<file path="src/rtl/instr_fetch_queue.sv">
// instr_fetch_queue
//   Decoupled instruction fetch stage. Walks a sequential fetch PC, issues
//   one request at a time to a variable-latency instruction memory over a
//   req/ack handshake, and buffers returned {pc, inst} pairs in a DEPTH-entry
//   FIFO that decode drains through a valid/ready handshake. A redirect
//   flushes the FIFO and restarts fetch at redirect_pc. A request that is
//   still outstanding when the redirect arrives is never abandoned; its data
//   is discarded when it is eventually acknowledged.
//
// Ports
//   clk          clock, rising edge
//   rst          asynchronous reset, active low
//   mem_req      fetch request (registered, held until mem_ack)
//   mem_addr     fetch address (registered, held with mem_req)
//   mem_ack      memory accepts the request and returns mem_rdata this cycle
//   mem_rdata    returned instruction word
//   redirect     one-cycle pulse: flush and restart at redirect_pc
//   redirect_pc  new fetch address
//   inst_valid   FIFO head valid
//   inst         head instruction
//   inst_pc      PC of head instruction
//   inst_ready   decode consumes the head when inst_valid & inst_ready
module instr_fetch_queue #(
  parameter int                    ADDR_WIDTH = 32,
  parameter int                    INST_WIDTH = 32,
  parameter int                    DEPTH      = 4,
  parameter logic [ADDR_WIDTH-1:0] RESET_PC   = '0
) (
  input  logic                  clk,
  input  logic                  rst,
  output logic                  mem_req,
  output logic [ADDR_WIDTH-1:0] mem_addr,
  input  logic                  mem_ack,
  input  logic [INST_WIDTH-1:0] mem_rdata,
  input  logic                  redirect,
  input  logic [ADDR_WIDTH-1:0] redirect_pc,
  output logic                  inst_valid,
  output logic [INST_WIDTH-1:0] inst,
  output logic [ADDR_WIDTH-1:0] inst_pc,
  input  logic                  inst_ready
);

  localparam int PTR_W = (DEPTH > 1) ? $clog2(DEPTH) : 1;
  localparam int CNT_W = PTR_W + 1;

  // mem_req_reg doubles as the in-flight flag: a request is outstanding
  // exactly while mem_req is high.
  logic                  mem_req_reg,  mem_req_next;
  logic [ADDR_WIDTH-1:0] mem_addr_reg, mem_addr_next;
  logic [ADDR_WIDTH-1:0] fetch_pc_reg, fetch_pc_next;
  logic [CNT_W-1:0]      count_reg,    count_next;
  logic [PTR_W-1:0]      rd_ptr_reg,   rd_ptr_next;
  logic [PTR_W-1:0]      wr_ptr_reg,   wr_ptr_next;
  logic                  drop_reg,     drop_next;

  logic [ADDR_WIDTH-1:0] pc_mem   [DEPTH];
  logic [INST_WIDTH-1:0] inst_mem [DEPTH];

  logic accept;  // handshake completes this cycle
  logic hold;    // request outstanding and not acked: must keep holding it
  logic push;
  logic pop;

  always_comb begin
    accept = mem_req_reg & mem_ack;
    hold   = mem_req_reg & ~mem_ack;
    // Redirect wins over both FIFO operations.
    push   = accept & ~drop_reg & ~redirect;
    pop    = (count_reg != '0) & inst_ready & ~redirect;

    count_next  = count_reg + CNT_W'(push) - CNT_W'(pop);
    rd_ptr_next = rd_ptr_reg + PTR_W'(pop);
    wr_ptr_next = wr_ptr_reg + PTR_W'(push);
    if (redirect) begin
      count_next  = '0;
      rd_ptr_next = '0;
      wr_ptr_next = '0;
    end

    // A dropped ack belongs to the pre-redirect stream, so it must not
    // advance the PC that already points at the redirect target.
    fetch_pc_next = fetch_pc_reg;
    if (redirect)
      fetch_pc_next = redirect_pc;
    else if (accept & ~drop_reg)
      fetch_pc_next = fetch_pc_reg + ADDR_WIDTH'(4);

    // Only an un-acked outstanding request needs its data dropped later.
    if (redirect)
      drop_next = hold;
    else
      drop_next = drop_reg & ~accept;

    // A new request reserves a FIFO slot, so it is raised only when the
    // post-update occupancy leaves room for its data.
    mem_req_next  = hold | (count_next < CNT_W'(DEPTH));
    mem_addr_next = hold ? mem_addr_reg : fetch_pc_next;
  end

  always_ff @(posedge clk or negedge rst) begin
    if (!rst) begin
      mem_req_reg  <= 1'b0;
      mem_addr_reg <= RESET_PC;
      fetch_pc_reg <= RESET_PC;
      count_reg    <= '0;
      rd_ptr_reg   <= '0;
      wr_ptr_reg   <= '0;
      drop_reg     <= 1'b0;
    end else begin
      mem_req_reg  <= mem_req_next;
      mem_addr_reg <= mem_addr_next;
      fetch_pc_reg <= fetch_pc_next;
      count_reg    <= count_next;
      rd_ptr_reg   <= rd_ptr_next;
      wr_ptr_reg   <= wr_ptr_next;
      drop_reg     <= drop_next;
    end
  end

  // FIFO storage, one register pair per entry. Entries are reset so the
  // head outputs read as zero out of reset.
  generate
    for (genvar gi = 0; gi < DEPTH; gi++) begin : g_entry
      logic [ADDR_WIDTH-1:0] pc_reg;
      logic [INST_WIDTH-1:0] inst_reg;

      always_ff @(posedge clk or negedge rst) begin
        if (!rst) begin
          pc_reg   <= '0;
          inst_reg <= '0;
        end else if (push && (wr_ptr_reg == PTR_W'(gi))) begin
          pc_reg   <= mem_addr_reg;
          inst_reg <= mem_rdata;
        end
      end

      assign pc_mem[gi]   = pc_reg;
      assign inst_mem[gi] = inst_reg;
    end
  endgenerate

  assign mem_req    = mem_req_reg;
  assign mem_addr   = mem_addr_reg;
  assign inst_valid = (count_reg != '0);
  assign inst       = inst_mem[rd_ptr_reg];
  assign inst_pc    = pc_mem[rd_ptr_reg];

endmodule

</file>
<file path="config.mk">
export PLATFORM = asap7
export DESIGN_NAME = instr_fetch_queue
export DESIGN_NICKNAME = d
export VERILOG_FILES = /design/src/rtl/instr_fetch_queue.sv
export SDC_FILE = /design/constraint.sdc
export NUM_CORES = 1
export LEC_CHECK = 0
export ABC_CLOCK_PERIOD_IN_PS = 240
export BUFFER_PORTS_ARGS = -buffer_cell BUFx2_ASAP7_75t_R
export CORE_UTILIZATION = 55
export CORNER = BC
export DETAILED_ROUTE_END_ITERATION = 8
export PLACE_DENSITY_LB_ADDON = 0.2
export SLEW_MARGIN = 20
export SYNTH_ARGS = -nofsm -noshare
export SYNTH_HDL_FRONTEND = slang
export SYNTH_SLANG_ARGS = --single-unit
</file>
<file path="constraint.sdc">
# times in ps, capacitances in fF
create_clock -name clk -period 240 [get_ports clk]
set_input_delay 12 -clock clk [delete_from_list [all_inputs] [get_ports clk]]
set_output_delay 12 -clock clk [all_outputs]
set_load 2 [all_outputs]
</file>
======== Yosys cells after proc, flatten, opt, wreduce, memory -nomap -nowiden ========
Cells that the tools add are included.
storage, ports and cells
  register bits ........................... 329
  logic and storage cells ................. 56
  output and inout port bits .............. 98
  input bits .............................. 69
cells by class
  mux-type cells .......................... 12
  reduce and logical (&&, ||, !) cells .... 6
  $add $sub $neg .......................... 5
  equal/unequal tests ..................... 3
  magnitude comparators ................... 2
  bitwise operators ....................... 13
operators with widths
  operator                                             count
  two-way mux 32 bit                                   6
  binary-select mux 32 bit (select 2 bit)              2
  adder 32 x 3 -> 32 bit, second input constant        1
  AND 1 bit                                            7
  adder 2 x 1 -> 2 bit                                 2
  equality test 2 bit, second input constant           2
  logical AND 1 bit                                    4
  two-way mux 2 bit                                    2
  inverter 1 bit                                       4
  adder 3 x 1 -> 3 bit                                 1
  >= comparator 3 bit, second input constant           1
  less-than comparator 3 bit, second input constant    1
  two-way mux 3 bit                                    1
  inverter 2 -> 3 bit                                  1
  nonzero test 3 bit                                   1
  subtractor 3 x 1 -> 3 bit                            1
  equality test 2 x 1 -> 1 bit, second input constant  1
  zero test 2 bit                                      1
  two-way mux 1 bit                                    1
  bitwise OR 1 bit                                     1

======== Longest topological paths before layout ========
Gate-level depths: netlist of run 1.
  depth after elaboration ................. 8
  mapped depth ............................ 10
  gate-level depth less buffers ........... 8

======== Worst setup path after synthesis of run 1 ========
No wires, ideal clock.
  path type ............................... register -> register
  start point ............................. register mem_req_reg (netlist: mem_req)
  end point ............................... register mem_req_reg (netlist: mem_req)
  arrival ................................. 236.1 ps
  setup slack ............................. -10.8 ps
  cell stages (with the launch flop) ...... 10
  buffers on the path ..................... 1
  period minus slack after synthesis ...... 250.8 ps
  cells stage by stage .................... DFFASRHQNx1 -> BUFx6f -> INVx1 -> AND3x2 -> XNOR2x2 -> OR3x1 -> FAx1 -> XNOR2x2 -> XNOR2x2 -> OR3x1
between the ends
  word-level cells in the longest chain between the ends .. 8
ends and longest elaborated chain
  element                     RTL line  source
  from (decl)                 48        logic mem_req_reg, mem_req_next;
  from (signal assigned)      110       mem_req_reg <= mem_req_next;
  AND 1 bit                   65        accept = mem_req_reg & mem_ack;
  AND 1 bit (2 in a row)      68        push = accept & ~drop_reg & ~redirect;
  adder 3 x 1 -> 3 bit        71        count_next = count_reg + CNT_W'(push) - CNT_W'(pop);
  subtractor 3 x 1 -> 3 bit   71
  two-way mux 3 bit           74        if (redirect) begin
  less-than comparator 3 bit  96        mem_req_next = hold | (count_next < CNT_W'(DEPTH));
  bitwise OR 1 bit (*)        96
  net mem_req_next            48
Mark *: on every way through the listed nets, which the timed path passes. The rest lies on a longest branch.
A chain may end at the register's enable or synchronous reset.

======== Final worst setup path of run 1 ========
  start point ............................. register rd_ptr_reg[1]
  end point ............................... output port inst_pc[17]
between the ends
  word-level cells in the longest chain between the ends .. 4
ends and longest elaborated chain
  element                                                RTL line  source
  from (decl)                                            52        logic [PTR_W-1:0] rd_ptr_reg, rd_ptr_next;
  from (signal assigned)                                 114       rd_ptr_reg <= rd_ptr_next;
  inverter 2 -> 3 bit (implied by the code)              146       assign inst_pc = pc_mem[rd_ptr_reg];
  binary-select mux 32 bit (select 2 bit)                146
  two-way mux 32 bit (implied by the code) (2 in a row)  146
  to (decl)                                              39        output logic [ADDR_WIDTH-1:0] inst_pc,
Every way passes these cells. The select of a mux whose other input is x is not followed.

==> results of run 1 <==
repair_timing:
action | CTS | global route
setup buffers | 4 | 8
resized for setup | 40 | 13
hold buffers | 285 | 1
hold endpoints to repair | 433 | 1
pin swaps | 16 | 18
cloned | 8 | 0
setup endpoints to repair | 64 | 68
power groups by stage:
stage | logic, W | clock network, W | registers [W]
2_1_floorplan | 0.00309 | 0 | 0.00370
3_3_place_gp | 0.00389 | 0 | 0.00374
3_5_place_dp | 0.00394 | 0 | 0.00375
4_1_cts | 0.00438 | 0.00157 | 0.00371
5_1_grt | 0.00463 | 0.00163 | 0.00376
6_report | 0.00443 | 0.00157 | 0.00371
cell type report:
class | count | area, um2 | area share [%]
flip-flops and latches | 329 | 125 | 39.7
multi-input cells | 1122 | 110 | 34.9
repair buffers | 553 | 46.5 | 14.8
tie cells | 329 | 14.4 | 4.58
clock buffers | 28 | 6.94 | 2.21
inverters | 151 | 6.65 | 2.12
well taps | 156 | 4.55 | 1.45
clock inverters | 5 | 0.787 | 0.251
routing by layer:
layer	track usage [%]	part of all wire [%]	vias to the layer above
M4	2.13	12	126
M3	27.2	51	1340
M5	2.01	2.3	0
M2	31.0	34	10500
M1	-	-	6945
M6	0	0	0
M7	0	0	-
how the worst max path moves through the flow:
stage | start | endpoint | slack [ps] | cells after the start
2_1_floorplan | mem_req | mem_req | 0.5 | 9
3_3_place_gp | count_reg[2] | mem_req | 7 | 8
3_5_place_dp | count_reg[2] | mem_req | 2 | 8
4_1_cts | rd_ptr_reg[0] | inst[11] | -12 | 6
5_1_grt | rd_ptr_reg[1] | inst_pc[17] | -50 | 4
6_report | rd_ptr_reg[1] | inst_pc[17] | -55 | 4
critical path, cell delays in order (launching register included):
cell and delay (ps):
DFFASRHQNx1 44, BUFx3 17, BUFx6f 18, AO21x1 46
BUFx3 16
cells in the mapped netlist (8+ instances only):
| master | count | area (um2) |
|---|---|---|
| NAND2x1 | 227 | 19.9 |
| AND3x1 | 9 | 0.787 |
| OR2x2 | 54 | 4.72 |
| AND4x1 | 8 | 0.816 |
| BUFx3 | 19 | 1.66 |
| OR3x1 | 26 | 2.27 |
| OA211x2 | 69 | 8.05 |
| DFFASRHQNx1 | 329 | 125 |
| AO21x1 | 247 | 21.6 |
| INVx1 | 151 | 6.60 |
| BUFx2 | 103 | 7.51 |
| OR4x1 | 18 | 1.84 |
| XNOR2x2 | 11 | 1.76 |
| OAI21x1 | 42 | 4.90 |
| OA21x2 | 152 | 15.5 |
| AND2x2 | 88 | 7.70 |
| NOR2x1 | 109 | 9.54 |
| AND5x1 | 8 | 0.933 |
| OR5x1 | 17 | 1.98 |
cell families (layout without fill, tap and decap cells):
group	Yosys count	after routing	share of synthesized area (%)
simple gates	571	571	20.6
compound gates	533	533	21.8
flops	329	329	49.9
buf+inv	275	737	6.42
xor+xnor	17	17	1.09
fa+ha+maj	1	1	0.0817
other cells	1	329	0.0175
stage by stage:
stage	instance area [um2]	power, W	instances
final	314	0.00972	2673
after detailed placement	281	0.00769	2334
after floorplan	264	0.00679	2055
after global placement	281	0.00764	2334
after global routing	314	0.0100	2673
after CTS	313	0.00966	2664
==> metrics.txt, run 1 <==
status=finished, violations left; violated checks=negative setup slack; Seq pwr share=38.2%; Die W=23.3 um; worst hold slack=2.63 ps; worst min path class=input port to register; Num CTS Buffers=19; total track usage=between 10 and 15%; syn avg cell area=approximately 0.14 um2; commonest non-fill, non-tap cell in the layout=BUFx2; Final nets=~2.6k; switch share=roughly a third; CP endpoint kind=output pin; Detailed Routing Iterations Pass 1=4; Skew-Pair Late Insertion Delay=just under 70 ps; Die ar.=543 um2; Net Switching=0.00336 W; wire length on M4=just over 700 um; commonest non-fill, non-tap cells in the layout=BUFx2 (430), DFFASRHQNx1 (329), TIEHIx1 (329), AO21x1 (247), NAND2x1 (222); end point of the worst hold path=fetch_pc_reg[8]; r2r startpoint=mem_req; async set or reset register ratio after synthesis=between 90% and 100%; Hold Violations, Final=0; DR iter-0 viols=432; Starting Density=roughly 56%; ys flop type=DFFASRHQNx1; DPL Wire Length=3.61 mm; Clk pin slew, worst setup/hold paths=around 16 ps; post-layout util=about 70%; unrepaired setup endpoints after global routing=yes; drt drc=0; Layout area overhead=25.7%; share of layout cells above drive strength 1=39.6%; ant diodes=0; sequential-to-total area share from yosys stat=49.9%; Seq cells post-synth=329; setup_tns=-1902 ps; boundary pin count=167; CTS root buffer=BUFx8; reg2reg setup slack=between 2 and 2.5 ps; power per standard cell area=slightly above 30000 nW/um2; FMAX=around 3400 MHz; part of the power in the clock network=16.2%; Lkg Pwr=approximately 170 nW; RePlAce Congestion=~0.56; worst vdd ir=~15000 uV; M2 Wirelength=just under 2 mm; Detailed Route WL=around 5.8 mm; Worst R2R End=mem_req; critical path type=register to output pin; minimum clock period after layout=295 ps; vias in the first global route=approximately 17k; CORE AREA=448 um2; via/cell ratio=roughly 7.1; cells after synthesis=between 1.5k and 2k; GR Overflow Total=0; pre-CTS setup slack=between 2 and 2.5 ps; Worst Min Path Start=redirect_pc[8]; Post-Syn Area=250 um2; largest net degree at the start of global routing=67; fillcell total=between 2k and 2.5k; Final Slew Violations=0; Int Power=~0.0064 W; Wirelength per Cell=approximately 2.2 um; Relative slew margins=roughly a quarter; clk sinks=329; hold depth=6; total number of H-tree levels=1; synth unique cells=35; Ys Warns=1; CP arrival=~280 ps; reg2reg path depth=8; deepest clock path buffer count=3; Rows=between 70 and 80; Max FO, Critical Path=66; M3 wire len=2.93 mm; clock skew=7.63 ps; Post-DRT Antenna Nets=0; Vias=roughly 19k; Worst Tran Pin Value=~240 ps; CP Data Required Time=about 230 ps; Die H=23.3 um; combinational share of power=between 40 and 50%; Setup WS post-layout=-55.0 ps; first-pass GRT wire length=9.03 mm; Startpoint Class=register; TritonCTS clock tree=built; Tcrit/Tclk final=123%; Max Cap Viol=0; Setup-failing EPs final=64; input/output buffers=approximately 170
Power figures use the tool's default switching activity.
==> inputs of run 2 (changes only) <==
Settings changed: BUFFER_PORTS_ARGS -buffer_cell BUFx2_ASAP7_75t_R to unset, CAP_MARGIN set to 10, CORE_UTILIZATION 55 to 58, DONT_BUFFER_PORTS set to 1.
==> run 2 against run 1 <==
  * The run still ends with negative setup slack unresolved
  * Non-clock buffer count down 42
  * Maximum frequency up 20%
  * Via count up 0.95%
  * Largest cell class unchanged
  * Critical path depth up 1
  * Critical endpoint is now inst[1]
  * Clock power up 11%
  * Clock skew down 2.7 ps
  * Flip-flop and latch count unchanged
  * Routed wire length up 3.0%
  * Critical path type unchanged
==> metrics.txt, run 2 (synthesis results as in run 1) <==
status=finished, violations left; violated checks=negative setup slack; CP Data Required Time=228 ps (about the same); Layout area overhead=25.5%; Starting Density=58.9% (+3.1 points); Die ar.=518 um2 (-4.7%); switch share=34.1% (-0.40 points); Setup-failing EPs final=23 (-64%); RePlAce Congestion=0.550 (-2.5%); TritonCTS clock tree=built; clock skew=4.97 ps (-2.66 ps); Final Cell Area=313 um2 (-0.23%); Critical Path, Cell by Cell=BUFx6f -> BUFx4f -> NAND2x1 -> OA211x2 -> AO21x1; minimum clock period after layout=245 ps (-49.7 ps); commonest non-fill, non-tap cells in the layout=BUFx2 (427), DFFASRHQNx1 (329), TIEHIx1 (329), NAND2x1 (227), AO21x1 (221); Max FO, Critical Path=15 (-77%); Rows=76 (-2.6%); via/cell ratio=7.19 (+1.6%); Detailed Route WL=5.93 mm (+3.0%); critical path type=register to output pin; Final nets=2553 (-0.85%); Post-DRT Antenna Nets=0 (unchanged); Detailed Routing Iterations Pass 1=4 (unchanged); CP arrival=233 ps (-50 ps); dpl cell area=267 um2 (-4.9%); CTS root buffer=BUFx4; Vias=19.1k (+0.95%); first-pass GRT wire length=9.22 mm (+2.1%); Die W=22.8 um (-2.4%); Num CTS Buffers=39 (+20); boundary pin count=167 (unchanged); worst min path class=input port to register; power per standard cell area=30400 nW/um2 (-1.7%); CP endpoint kind=output pin; Worst path slowest cell=DFFASRHQNx1; DPL Wire Length=3.37 mm (-6.8%); Hold Violations, Final=0 (unchanged); deepest clock path buffer count=3 (unchanged); setup_tns=-29.6 ps (+1872 ps); input/output buffers=0 (-100%); Die H=22.8 um (-2.4%); Relative slew margins=8.72% (-16 points); Net Switching=0.00325 W (-3.1%); total number of H-tree levels=2 (+1); CORE AREA=424 um2 (-5.3%); Clk pin slew, worst setup/hold paths=11 ps (-5 ps); commonest non-fill, non-tap cell in the layout=BUFx2; combinational share of power=42.7% (-2.9 points); Worst Tran Pin Value=292 ps (+50.6 ps); Critical Path Max Stage Delay=48 ps (+2 ps); Final Slew Violations=0 (unchanged); largest net degree at the start of global routing=330 (+390%); GR Overflow Total=0 (unchanged); clk sinks=329 (unchanged); CP Buf/Inv Count=2 (-1); total track usage=13.8% (+1.0 points); drt drc=0 (unchanged); FMAX=4080 MHz (+20%); Max Cap Viol=0 (unchanged); part of the power in the clock network=18.3% (+2.1 points); crit-path leading delay family=flip-flops; Seq pwr share=39.1% (+0.9 points); Wirelength per Cell=2.23 um (+3.6%); Startpoint Class=register; DR iter-0 viols=482 (+12%); worst vdd ir=11700 uV (-20%); Int Power=0.00628 W (-1.3%); share of layout cells above drive strength 1=40.3% (+0.71 points); ant diodes=0 (unchanged); vias in the first global route=17.6k (+1.3%); Setup WS post-layout=-5.29 ps (+49.7 ps); Tcrit/Tclk final=102% (-21 points); unrepaired setup endpoints after global routing=yes; Lkg Pwr=171 nW (-0.11%); Skew-Pair Late Insertion Delay=75 ps (+6 ps)
==> run 2: cell count changes in the layout (fill, tap and decap cells not counted), sizes merged <==
cell	delta
CKINVDC	-1
INV	-4
BUF	-7
==> run 2: per-stage QoR <==
step	setup slack [ps]	hold WS, ps	utilization [%]	cells	power, W
finish	-5.29	5.56	73.9	2657	0.00953
global route	-14.8	0.350	73.9	2657	0.00982
CTS	-4.59	-73.9	73.0	2631	0.00941
detailed placement	4.88	5.15	63.0	2151	0.00718
global placement	7.55	5.77	63.0	2151	0.00713
floorplan	0.494	-4.90	-	2055	0.00679
==> run 2: worst paths after layout <==
check | cells past startpoint | slack, ps | endpoint | start
setup / recovery | 5 | -5 | inst[1] | rd_ptr_reg[0]
hold / removal | 6 | 6 | g_entry[2].inst_reg[12] | mem_rdata[12]
setup reg to reg | 8 | 4 | mem_addr[29] | fetch_pc_reg[13]
hold reg to reg | 1 | 44 | mem_addr[18] | mem_addr[18]
max in group asynchronous | 6 | 128 | g_entry[0].inst_reg[14] | rst
min in group asynchronous | 6 | 14 | fetch_pc_reg[7] | rst
==> run 2: metal layers <==
| metal | routed length (um) | vias to the layer above | track usage, % |
|---|---|---|---|
| M1 | - | 6911 | - |
| M2 | 1940 | 10500 | 32.0 |
| M3 | 2990 | 1495 | 28.9 |
| M4 | 832 | 182 | 4.47 |
| M5 | 155 | 4 | 2.34 |
| M6 | 6 | 2 | 0 |
| M7 | 0 | - | 0 |
==> run 2: power groups by stage <==
stage,registers (W),clock network (W),logic [W]
2_1_floorplan,0.00370,0,0.00309
3_3_place_gp,0.00375,0,0.00339
3_5_place_dp,0.00376,0,0.00343
4_1_cts,0.00372,0.00174,0.00395
5_1_grt,0.00376,0.00181,0.00424
6_report,0.00372,0.00174,0.00407
==> run 2: worst min-delay path: stages <==
cell and delay [ps]:
BUFx2 10, BUFx2 12, BUFx2 12, BUFx2 15
AO21x1 16, BUFx2 13
==> run 2: timing repair <==
action	in CTS	in global routing
setup buffers	2	11
resized for setup	37	24
hold endpoints to repair	551	255
setup endpoints to repair	64	92
cloned	9	1
hold buffers	406	12
pin swaps	32	4
==> run 2: layout make-up <==
cell class | count | area, um2
clock buffers | 63 | 9.71
fillers | 1945 | 111
inverters | 151 | 6.65
multi-input cells | 1122 | 110
flip-flops and latches | 329 | 125
well taps | 152 | 4.43
tie cells | 329 | 14.4
repair buffers | 511 | 43.5
==> inputs of run 3 (changes only) <==
Settings changed: ABC_CLOCK_PERIOD_IN_PS 240 to 215.
Clock period 240 ps to 215 ps, I/O delays scaled along.
==> run 3 against run 2 <==
  * The run ends with max-slew violations, negative setup slack unresolved
  * Power rose by 14%
  * Final cell count grew 2.2%
  * Cell area increased by 4.4%
==> metrics.txt, run 3 (synthesis results as in run 1) <==
status=finished, violations left; violated checks=max-slew violations, negative setup slack; deepest clock path buffer count=3 (unchanged); worst min path class=input port to async pin; Die H=22.8 um (unchanged); dpl cell area=270 um2 (+0.98%); Vias=19.9k (+4.2%); worst vdd ir=12700 uV (+8.6%); Rows=76 (unchanged); CP arrival=237 ps (+4 ps); wire length on M4=968 um (+16%); Layout area overhead=31.0%; Detailed Route WL=6.42 mm (+8.3%); M2 Wirelength=1.96 mm (+1.2%); CORE AREA=424 um2 (unchanged); Wirelength per Cell=2.36 um (+5.9%); M4 global-route usage=3.66% (-0.81 points); Int Power=0.00713 W (+14%); unrepaired setup endpoints after global routing=yes; M3 wire len=3.28 mm (+9.8%); total track usage=14.0% (+0.19 points); critical path startpoint=rd_ptr_reg[1]; via/cell ratio=7.34 (+2.0%); boundary pin count=167 (unchanged); Final Slew Violations=33 (+33); Worst R2R End=mem_req; Final Cell Area=327 um2 (+4.4%); M2 usage=32.1% (+0.075 points); Power Total=0.0109 W (+14%); power per standard cell area=33300 nW/um2 (+9.4%); Critical Path Max Stage Delay=47 ps (about the same); reg2reg path depth=9 (+1); Skew-Pair Late Insertion Delay=74 ps (about the same); Hold Violations, Final=0 (unchanged); Starting Density=58.9% (unchanged); post-layout util=77.1% (+3.2 points); CP Data Required Time=204 ps (-24 ps); total number of H-tree levels=2 (unchanged); Worst Setup EP=inst_pc[12]; Relative slew margins=-8.84% (-18 points); DR iter-0 viols=481 (-0.21%); M3 Use GR=29.8% (+0.92 points); Lkg Pwr=193 nW (+13%); Post-DRT Antenna Nets=0 (unchanged); minimum clock period after layout=about 250 ps; switch share=34.5% (+0.37 points); FMAX=just over 4000 MHz; first-pass GRT wire length=9.30 mm (+0.83%); part of the power in the clock network=18.2% (about the same); Critical Path, Cell by Cell=INVx1 -> BUFx6f -> OA211x2 -> AO21x1; input/output buffers=0 (unchanged); ant diodes=0 (unchanged); Die ar.=518 um2 (unchanged); vias in the first global route=17.8k (+1.0%); Tcrit/Tclk final=115%; Detailed Routing Iterations Pass 1=5 (+1); Worst Tran Pin Value=348 ps (+56.2 ps); share of layout cells above drive strength 1=43.4% (+3.1 points); clock skew=5.31 ps (+0.338 ps); commonest non-fill, non-tap cell in the layout=BUFx2; largest net degree at the start of global routing=330 (unchanged); CP endpoint kind=output pin; DPL Wire Length=3.44 mm (+2.1%); clk sinks=329 (unchanged); Most Used Layer, Global Route=M2; CTS root buffer=BUFx4; Setup WS post-layout=-32.7 ps (-27.4 ps); drt drc=0 (unchanged); RePlAce Congestion=0.558 (+1.5%); critical path type=register to output pin; Final nets=2610 (+2.2%); reg2reg setup slack=-19 ps (-22 ps); Seq pwr share=38.8% (-0.3 points); Max FO, Critical Path=36 (+21); TritonCTS clock tree=built; Worst path slowest cell=OA211x2; combinational share of power=43.0% (+0.3 points); GR Overflow Total=0 (unchanged); Clk pin slew, worst setup/hold paths=12 ps (about the same); Max Cap Viol=0 (unchanged); r2r startpoint=mem_req; Startpoint Class=register; Net Switching=0.00375 W (+15%); setup_tns=-2354 ps (-2324 ps); Num CTS Buffers=39 (unchanged); Die W=22.8 um (unchanged); Setup-failing EPs final=173 (+650%); commonest non-fill, non-tap cells in the layout=BUFx2 (399), DFFASRHQNx1 (329), TIEHIx1 (329), AO21x1 (221), NAND2x1 (191)
-- run 3: critical path, delay by kind of cell, from the launching register on --
family | cells | cell delay (ps)
AOI/OAI and AO/OA | 2 | 69
buffers and inverters | 2 | 29
DFF | 1 | 43
-- run 3: layout make-up --
cell class	count	area [um2]
clock inverters	2	0.146
well taps	152	4.43
inverters	151	6.71
fillers	1849	97.2
flip-flops and latches	329	125
multi-input cells	1122	113
tie cells	329	14.4
repair buffers	568	54.0
clock buffers	63	9.81
-- run 3: worst min path at each step --
stage | startpoint | to | slack [ps] | depth (start not counted)
CTS | rst | g_entry[1].inst_reg[5] | -72 | 0
detailed placement | rst | g_entry[1].inst_reg[5] | 7 | 0
finish | rst | g_entry[2].inst_reg[8] | 4 | 6
floorplan | rst | count_reg[0] | -6 | 0
global placement | rst | g_entry[1].inst_reg[7] | 4 | 0
global route | redirect_pc[17] | fetch_pc_reg[17] | 1 | 7
-- run 3: stage by stage --
| stage | setup WS [ps] | cells | hold WS [ps] |
|---|---|---|---|
| floorplan | -23.3 | 2055 | -6.15 |
| global placement | -10.9 | 2178 | 4.28 |
| detailed placement | -13.8 | 2178 | 7.09 |
| CTS | -31.7 | 2665 | -72.5 |
| global route | -43.5 | 2716 | 1.16 |
| finish | -32.7 | 2716 | 3.99 |
-- run 3: per-layer routing --
metal / vias to the layer above / share of wire (%)
M1: 7026 / -
M2: 11000 / 31
M6: 0 / 0
M3: 1711 / 51
M4: 201 / 15
M7: - / 0
M5: 0 / 3.1
-- run 3: power by group through the flow --
stage	sequential (W)	clock [W]	combinational, W
global placement	0.00418	0	0.00383
global route	0.00426	0.00205	0.00487
CTS	0.00416	0.00198	0.00439
floorplan	0.00413	0	0.00345
finish	0.00422	0.00198	0.00468
detailed placement	0.00420	0	0.00387
-- run 3: repair_timing --
| action | CTS | global route |
|---|---|---|
| hold buffers | 385 | 13 |
| pin swaps | 26 | 56 |
| gates resized for setup | 64 | 127 |
| endpoints found under the hold margin | 590 | 191 |
| setup buffers | 23 | 31 |
| gates cloned | 14 | 17 |
| endpoints found under the setup margin | 193 | 224 |
